## config.mk

```make
export PLATFORM = asap7
export DESIGN_NAME = controlador_irrigacao
export DESIGN_NICKNAME = d
export VERILOG_FILES = /design/src/rtl/irrigacao_pkg.sv /design/src/rtl/temporizador.sv /design/src/rtl/controlador_irrigacao.sv
export SDC_FILE = /design/constraint.sdc
export NUM_CORES = 1
export LEC_CHECK = 0
export ABC_AREA = 1
export BUFFER_PORTS_ARGS = -buffer_cell BUFx3_ASAP7_75t_R
export CORE_MARGIN = 0.5
export CORE_UTILIZATION = 50
export CORNER = TC
export DETAILED_ROUTE_END_ITERATION = 8
export PLACE_DENSITY_LB_ADDON = 0.08
export SLEW_MARGIN = 25
export SYNTH_ARGS = -nofsm -noshare
export SYNTH_HDL_FRONTEND = slang
export SYNTH_SLANG_ARGS = --single-unit
```

## constraint.sdc

```tcl
# times in ps, capacitances in fF
create_clock -name clock -period 835 [get_ports clock]
set_input_delay 250.5 -clock clock [delete_from_list [all_inputs] [get_ports clock]]
set_output_delay 250.5 -clock clock [all_outputs]
set_load 3 [all_outputs]
```

## src/rtl/irrigacao_pkg.sv

```systemverilog
// Shared definitions for the irrigation controller: state encodings and default timer width.
package irrigacao_pkg;

  localparam int CONT_W_PADRAO = 16;

  typedef enum logic [1:0] {
    OCIOSO  = 2'd0,
    REGANDO = 2'd1,
    PAUSA   = 2'd2,
    ALARME  = 2'd3
  } estado_t;

endpackage

```

## src/rtl/temporizador.sv

```systemverilog
// Loadable down-counter: loads a value, decrements while enabled, saturates at 0.
module temporizador
  import irrigacao_pkg::*;
#(
  parameter int CONT_W = CONT_W_PADRAO
) (
  input  logic              clock,
  input  logic              reset,
  input  logic              carregar,
  input  logic [CONT_W-1:0] valor,
  input  logic              habilita,
  output logic              zero
);

  logic [CONT_W-1:0] cont_q;
  logic [CONT_W-1:0] cont_d;

  // Load has priority over decrement; the count never drops below zero and otherwise holds.
  always_comb begin
    cont_d = cont_q;
    if (carregar) begin
      cont_d = valor;
    end else if (habilita && (cont_q != '0)) begin
      cont_d = cont_q - CONT_W'(1);
    end
  end

  // Count register with synchronous reset to zero.
  always_ff @(posedge clock) begin
    if (reset) begin
      cont_q <= '0;
    end else begin
      cont_q <= cont_d;
    end
  end

  assign zero = (cont_q == '0);

endmodule

```

## src/rtl/controlador_irrigacao.sv

```systemverilog
// Irrigation controller: watering/pause FSM, completed-cycle counter and Moore output decode.
module controlador_irrigacao
  import irrigacao_pkg::*;
#(
  parameter int TEMPO_REGA  = 1000,
  parameter int TEMPO_PAUSA = 500,
  parameter int CONT_W      = CONT_W_PADRAO
) (
  input  logic       clock,
  input  logic       reset,
  input  logic       pulso_manual,
  input  logic       solo_seco,
  input  logic       tanque_ok,
  output logic       valvula,
  output logic       bomba,
  output logic       alarme,
  output logic [1:0] estado,
  output logic [7:0] ciclos_concluidos
);

  // Timer counts down to 0 inclusive, so loading N-1 yields exactly N cycles in the state.
  localparam logic [CONT_W-1:0] VALOR_REGA  = CONT_W'(TEMPO_REGA - 1);
  localparam logic [CONT_W-1:0] VALOR_PAUSA = CONT_W'(TEMPO_PAUSA - 1);

  estado_t           estado_q, estado_d;
  logic [7:0]        ciclos_q, ciclos_d;
  logic              carregar;
  logic [CONT_W-1:0] valor;
  logic              habilita;
  logic              zero;
  logic              conta_fim;

  temporizador #(
    .CONT_W (CONT_W)
  ) u_temporizador (
    .clock    (clock),
    .reset    (reset),
    .carregar (carregar),
    .valor    (valor),
    .habilita (habilita),
    .zero     (zero)
  );

  // Next-state logic: low tank wins, then manual pulse, then dry soil, then timer expiry.
  always_comb begin
    estado_d  = estado_q;
    carregar  = 1'b0;
    valor     = '0;
    conta_fim = 1'b0;
    case (estado_q)
      OCIOSO: begin
        if (!tanque_ok) begin
          estado_d = ALARME;
        end else if (pulso_manual || solo_seco) begin
          estado_d = REGANDO;
          carregar = 1'b1;
          valor    = VALOR_REGA;
        end
      end
      REGANDO: begin
        if (!tanque_ok) begin
          estado_d = ALARME;
        end else if (pulso_manual) begin
          estado_d = PAUSA;
          carregar = 1'b1;
          valor    = VALOR_PAUSA;
        end else if (zero) begin
          estado_d  = PAUSA;
          carregar  = 1'b1;
          valor     = VALOR_PAUSA;
          conta_fim = 1'b1;
        end
      end
      PAUSA: begin
        if (!tanque_ok) begin
          estado_d = ALARME;
        end else if (zero) begin
          estado_d = OCIOSO;
        end
      end
      ALARME: begin
        if (tanque_ok && pulso_manual) begin
          estado_d = OCIOSO;
        end
      end
    endcase
  end

  assign habilita = (estado_q == REGANDO) || (estado_q == PAUSA);

  // Only a natural timer expiry counts as a completed irrigation; 8-bit wrap is intended.
  always_comb begin
    ciclos_d = ciclos_q;
    if (conta_fim) begin
      ciclos_d = ciclos_q + 8'd1;
    end
  end

  // State and counter registers; reset closes the valve at once without passing through PAUSA.
  always_ff @(posedge clock) begin
    if (reset) begin
      estado_q <= OCIOSO;
      ciclos_q <= 8'd0;
    end else begin
      estado_q <= estado_d;
      ciclos_q <= ciclos_d;
    end
  end

  assign valvula           = (estado_q == REGANDO);
  assign bomba             = (estado_q == REGANDO);
  assign alarme            = (estado_q == ALARME);
  assign estado            = estado_q;
  assign ciclos_concluidos = ciclos_q;

endmodule

```

# Yosys cells after proc, flatten, opt, wreduce, memory -nomap -nowiden
# Cells that the tools add are included.
dict set report totals {
  inputBits 5
  ff_bits 26
}
dict set report classes {
  addsub 2
  eq_ne 7
  mux 26
  n_reduce_logical 9
}
# operator count
set ops {}
lappend ops {{16-bit 2-to-1 mux} 2}
lappend ops {{9-bit 2-to-1 mux} 3}
lappend ops {{10-bit 2-to-1 mux} 2}
lappend ops {{10-bit one-hot mux with 2 select lines} 1}
lappend ops {{16-bit zero test} 1}
lappend ops {{2-bit 2-to-1 mux} 8}
lappend ops {{16-bit nonzero test} 1}
lappend ops {{16-bit by 1-bit subtractor with 16-bit output, second input constant} 1}
lappend ops {{8-bit by 1-bit adder with 8-bit output, second input constant} 1}
lappend ops {{1-bit 2-to-1 mux} 8}
lappend ops {{2-bit one-hot mux with 4 select lines} 1}
lappend ops {{2-bit == test, second input constant} 2}
lappend ops {{4-bit by 3-bit != test with 1-bit output, second input constant} 1}
lappend ops {{4-bit AND reduction} 1}
lappend ops {{3-bit by 2-bit != test with 1-bit output, second input constant} 1}
lappend ops {{3-bit != test, second input constant} 1}
lappend ops {{2-bit by 1-bit == test with 1-bit output, second input constant} 1}
lappend ops {{1-bit logical AND} 2}
lappend ops {{2-bit zero test} 1}
lappend ops {{1-bit logical OR} 2}
lappend ops {{2-bit by 1-bit != test with 1-bit output, second input constant} 1}
lappend ops {{1-bit one-hot mux with 2 select lines} 1}
lappend ops {{2-bit nonzero test} 1}

# Longest topological paths before layout
dict set report logic_depth {
  ltp_word 6
  ltp_mapped 9
}

# By module
# From an unflattened synthesis, not the netlist that was laid out.
dict set report hier_totals {
  cells_unflattened 277
  area_unflattened_um2 32.149
}
# mod n_inst area_per_inst_um2 seq_area_each_um2 cells_each
set modules_own_cells {}
lappend modules_own_cells {temporizador 1 21.301 4.666 185}
lappend modules_own_cells {controlador_irrigacao 1 10.848 2.916 92}

# Least setup slack after synthesis
# Ideal clock, no wire load.
dict set report synth_timing {
  kind {input port to flip-flop}
  from {input port tanque_ok}
  to {register ciclos_q[2], in the netlist ciclos_concluidos[2]}
  path_slack_ps 396.9
  arrival_time_ps 417.0
  required_time_ps 813.9
  path_stages 8
  path_cell_list {AND3x1 BUFx2 NAND2x1 NOR3x1 BUFx3 NAND2x1 OAI21x1 AOI21x1}
}
dict set report synth_between {
  elab_chain_len 2
}
# element line_no
set synth_lines {}
lappend synth_lines {{start: declaration} controlador_irrigacao.sv:13} ;# input logic tanque_ok,
lappend synth_lines {{1-bit 2-to-1 mux} controlador_irrigacao.sv:61} ;# if (!tanque_ok) begin
lappend synth_lines {{1-bit 2-to-1 mux} controlador_irrigacao.sv:50} ;# case (estado_q)
lappend synth_lines {{end signal: assignment} controlador_irrigacao.sv:106} ;# ciclos_q <= ciclos_d;
lappend synth_lines {{end: declaration} controlador_irrigacao.sv:26} ;# logic [7:0] ciclos_q, ciclos_d;
# Every way passes these cells.
# A chain may end at the register's enable or synchronous reset.

# Worst setup path in the final report
dict set report layout_timing {
  from {register estado_q[1], in the netlist estado[1]}
  to {output port bomba}
}
dict set report layout_between {
  elab_chain_len 1
}
# element line_no
set layout_lines {}
lappend layout_lines {{start: declaration} controlador_irrigacao.sv:25} ;# estado_t estado_q, estado_d;
lappend layout_lines {{start signal: assignment} controlador_irrigacao.sv:105} ;# estado_q <= estado_d;
lappend layout_lines {{2-bit by 1-bit == test with 1-bit output} controlador_irrigacao.sv:111} ;# assign bomba = (estado_q == REGANDO);
lappend layout_lines {{end: declaration} controlador_irrigacao.sv:15} ;# output logic bomba,
# Every way passes these cells.

==> impl_metrics.toml <==
[critical_path]
cp_top_family = "flip-flops"
critPathKind = "reg -> out"
cp_num_buf_inv = 2
cp-end-kind = "output pin"
cp.required_ps = 585
cp_slowest_cell = "DFFHQNx1"
worstSetupStartpointType = "register"
crit_path_max_incr_delay_ps = 75
reg2reg_from = "u_temporizador.cont_q[0]"
cp.arrival_ps = 210
cp_cell_sequence = "INVx1 -> NOR2x1 -> BUFx3"
rrSetupSlack_ps = 473
rr_worst_depth = 7
rr_endpoint = "u_temporizador.cont_q[13]"
path_max_fanout = 5

[logic_synthesis]
yosysWarnings = 1
synth_seq_cells = 26
synthCells = 205
synth_top_area_share_pct = 30.8
async_reset_ff_share_pct = 0
synth_area_um2 = 24.7
synth-main-ff-cell = "DFFHQNx1"
synth_cell_types = 25
yosysMostFrequentCell = "INVx1"
synth_nets = 210
synthTopCellsByArea = "DFFHQNx1, NOR2x1, AOI21x1"
seq_area_frac_synth_pct = 30.8
synth_area_per_cell_um2 = 0.120
synth_top_cell_by_area = "DFFHQNx1"
synth_common_cells = "INVx1, NOR2x1, DFFHQNx1"

[clocking]
cts_resized = 0
cts.sinks = 26
clk_latency_ps = 52
htreeDepth = 1
post_cts.repair.setup_buffers = 0
cts_tree = "built"
clk_pin_slew_ps = 46
cts_buffers = 3
hold_buffers = 0
clockBufferDepth = 2
clockRootBuffer = "BUFx2"

[min_path]
whs_path_depth = 1
holdCritStartpoint = "ciclos_concluidos[2]"
hp-class = "reg -> reg"
whs_endpoint = "ciclos_concluidos[2]"

[global_routing]
overflow = 0
grt_pass1_vias = 1521
grt_max_degree = 19
grt.total_usage_pct = 7.76
grt_pass1_wl_um = 656

[pwr]
p_leak_nw = 23.2
powerDensity_nw_per_um2 = 5980
power.total_w = 0.000164
vdd_drop_max_v = 0.000996

[layout]
layout.cells.non_filler = 270
diodes = 0
drive_above_1_share_pct = 27.3
finalNetCount = 226
fin_area_um2 = 27.5
syn_to_final_growth_pct = 11.4

[detailed_routing]
routedWlPerCell_um = 1.37
postRouteAntennaNets = 0
dr.pass1.iters = 2
routed_wirelength_um = 369
num_vias = 1573
m4WireLength_um = 14
drt_iter0_markers = 9
wirelength_m2_um = 157
vias_per_cell = 5.83
wl_m3_um = 190
drc = 0

[die]
die_area_um2 = 64.4
rows = 25
die_height_um = 8.02
die_w_um = 8.02
top_level_ports = 18
initial_utilization_pct = 52.4
core_area_um2 = 47.0

[outcome]
status = "completed"

[sta]
fmax_mhz = 2170
setup_viol = 0
rsz0062_at_grt = "false"
tightest_slew_ps = 177
drv_slew = 0
period_share_pct = 55.2
fin_crit_ps = 461
finalHoldViolCount = 0
fin_tns_setup_ps = 0
slew_headroom_pct = 44.8
finClkSkew_ps = 6.17

[place]
dpl.hpwl_um = 297
placed_area_um2 = 27.1
dp.cells = 266
gp_congestion = 0.527
io_buffers = 17

[run]
cap_violations = 0
[metrics by stage]
stage | setup slack, ps | utilization (%) | hold WS, ps
final | 374 | 58.4 | 64.7
after floorplan | 397 | - | 61.6
after detailed placement | 335 | 57.7 | 65.9
after global routing | 363 | 58.4 | 67.5
after CTS | 375 | 58.4 | 65.0
after global placement | 341 | 57.7 | 63.7
[how the worst max path moves through the flow]
stage,startpoint,to,slack [ps],depth (start not counted)
after floorplan,tanque_ok,ciclos_concluidos[2],397,8
after global placement,tanque_ok,ciclos_concluidos[0],341,7
after detailed placement,tanque_ok,ciclos_concluidos[0],335,7
after CTS,estado[1],bomba,375,3
after global routing,estado[1],bomba,363,3
final,estado[1],bomba,374,3
[cell families (layout without fill, tap and decap cells)]
family / count (synthesis) / after routing / share of synthesized area (%)
and+or+nand+nor: 82 / 82 / 32.9
buffers and inverters: 37 / 52 / 7.51
AOI/OAI and AO/OA: 52 / 52 / 23.7
xor gates and xnor gates: 8 / 8 / 5.20
DFF: 26 / 26 / 30.8
[power by group]
group           total, W  switching [W]  leakage, nW  internal, W
combinational  0.0000905      0.0000549         17.1    0.0000355
clock          0.0000173      0.0000114        0.341   0.00000592
sequential     0.0000566     0.00000746         5.79    0.0000491
total           0.000164      0.0000737         23.2    0.0000905
[layout by cell type, fill, tap and decap left out, types with 2 or more instances in the layout]
master,netlist,layout
INVx1,29,29
NOR2x1,28,28
DFFHQNx1,26,26
NAND2x1,22,22
AOI21x1,17,17
BUFx3,2,17
OAI21x1,13,13
OA21x2,12,12
AND2x2,9,9
XOR2x2,8,8
AO21x1,7,7
OR3x1,5,5
NAND3x1,5,5
AND3x1,3,3
NAND2x2,3,3
BUFx2,4,3
INVx2,2,2
NOR3x1,2,2
AOI211x1,2,2
[flip-flops by register name, indices dropped and copies added (netlist names)]
| signal | flops |
|---|---|
| estado | 2 |
| ciclos_concluidos | 8 |
| u_temporizador.cont_q | 16 |
[metal layers]
metal | track usage, % | up-vias | part of all wire, %
M1 | - | 679 | -
M2 | 18.2 | 835 | 43
M3 | 15.6 | 49 | 51
M4 | 1.77 | 10 | 3.8
M5 | 1.85 | 0 | 1.9
M6 | 0 | 0 | 0
M7 | 0 | - | 0
[area by class of cell]
cell class,count,area (um2)
timing repair buffer,17,1.49
multi-input combinational,142,15.2
sequential,26,7.58
inverter,31,1.39
clock buffer,4,0.335
fill,269,19.6
tap,50,1.46
(Power assumes the default switching activity.)
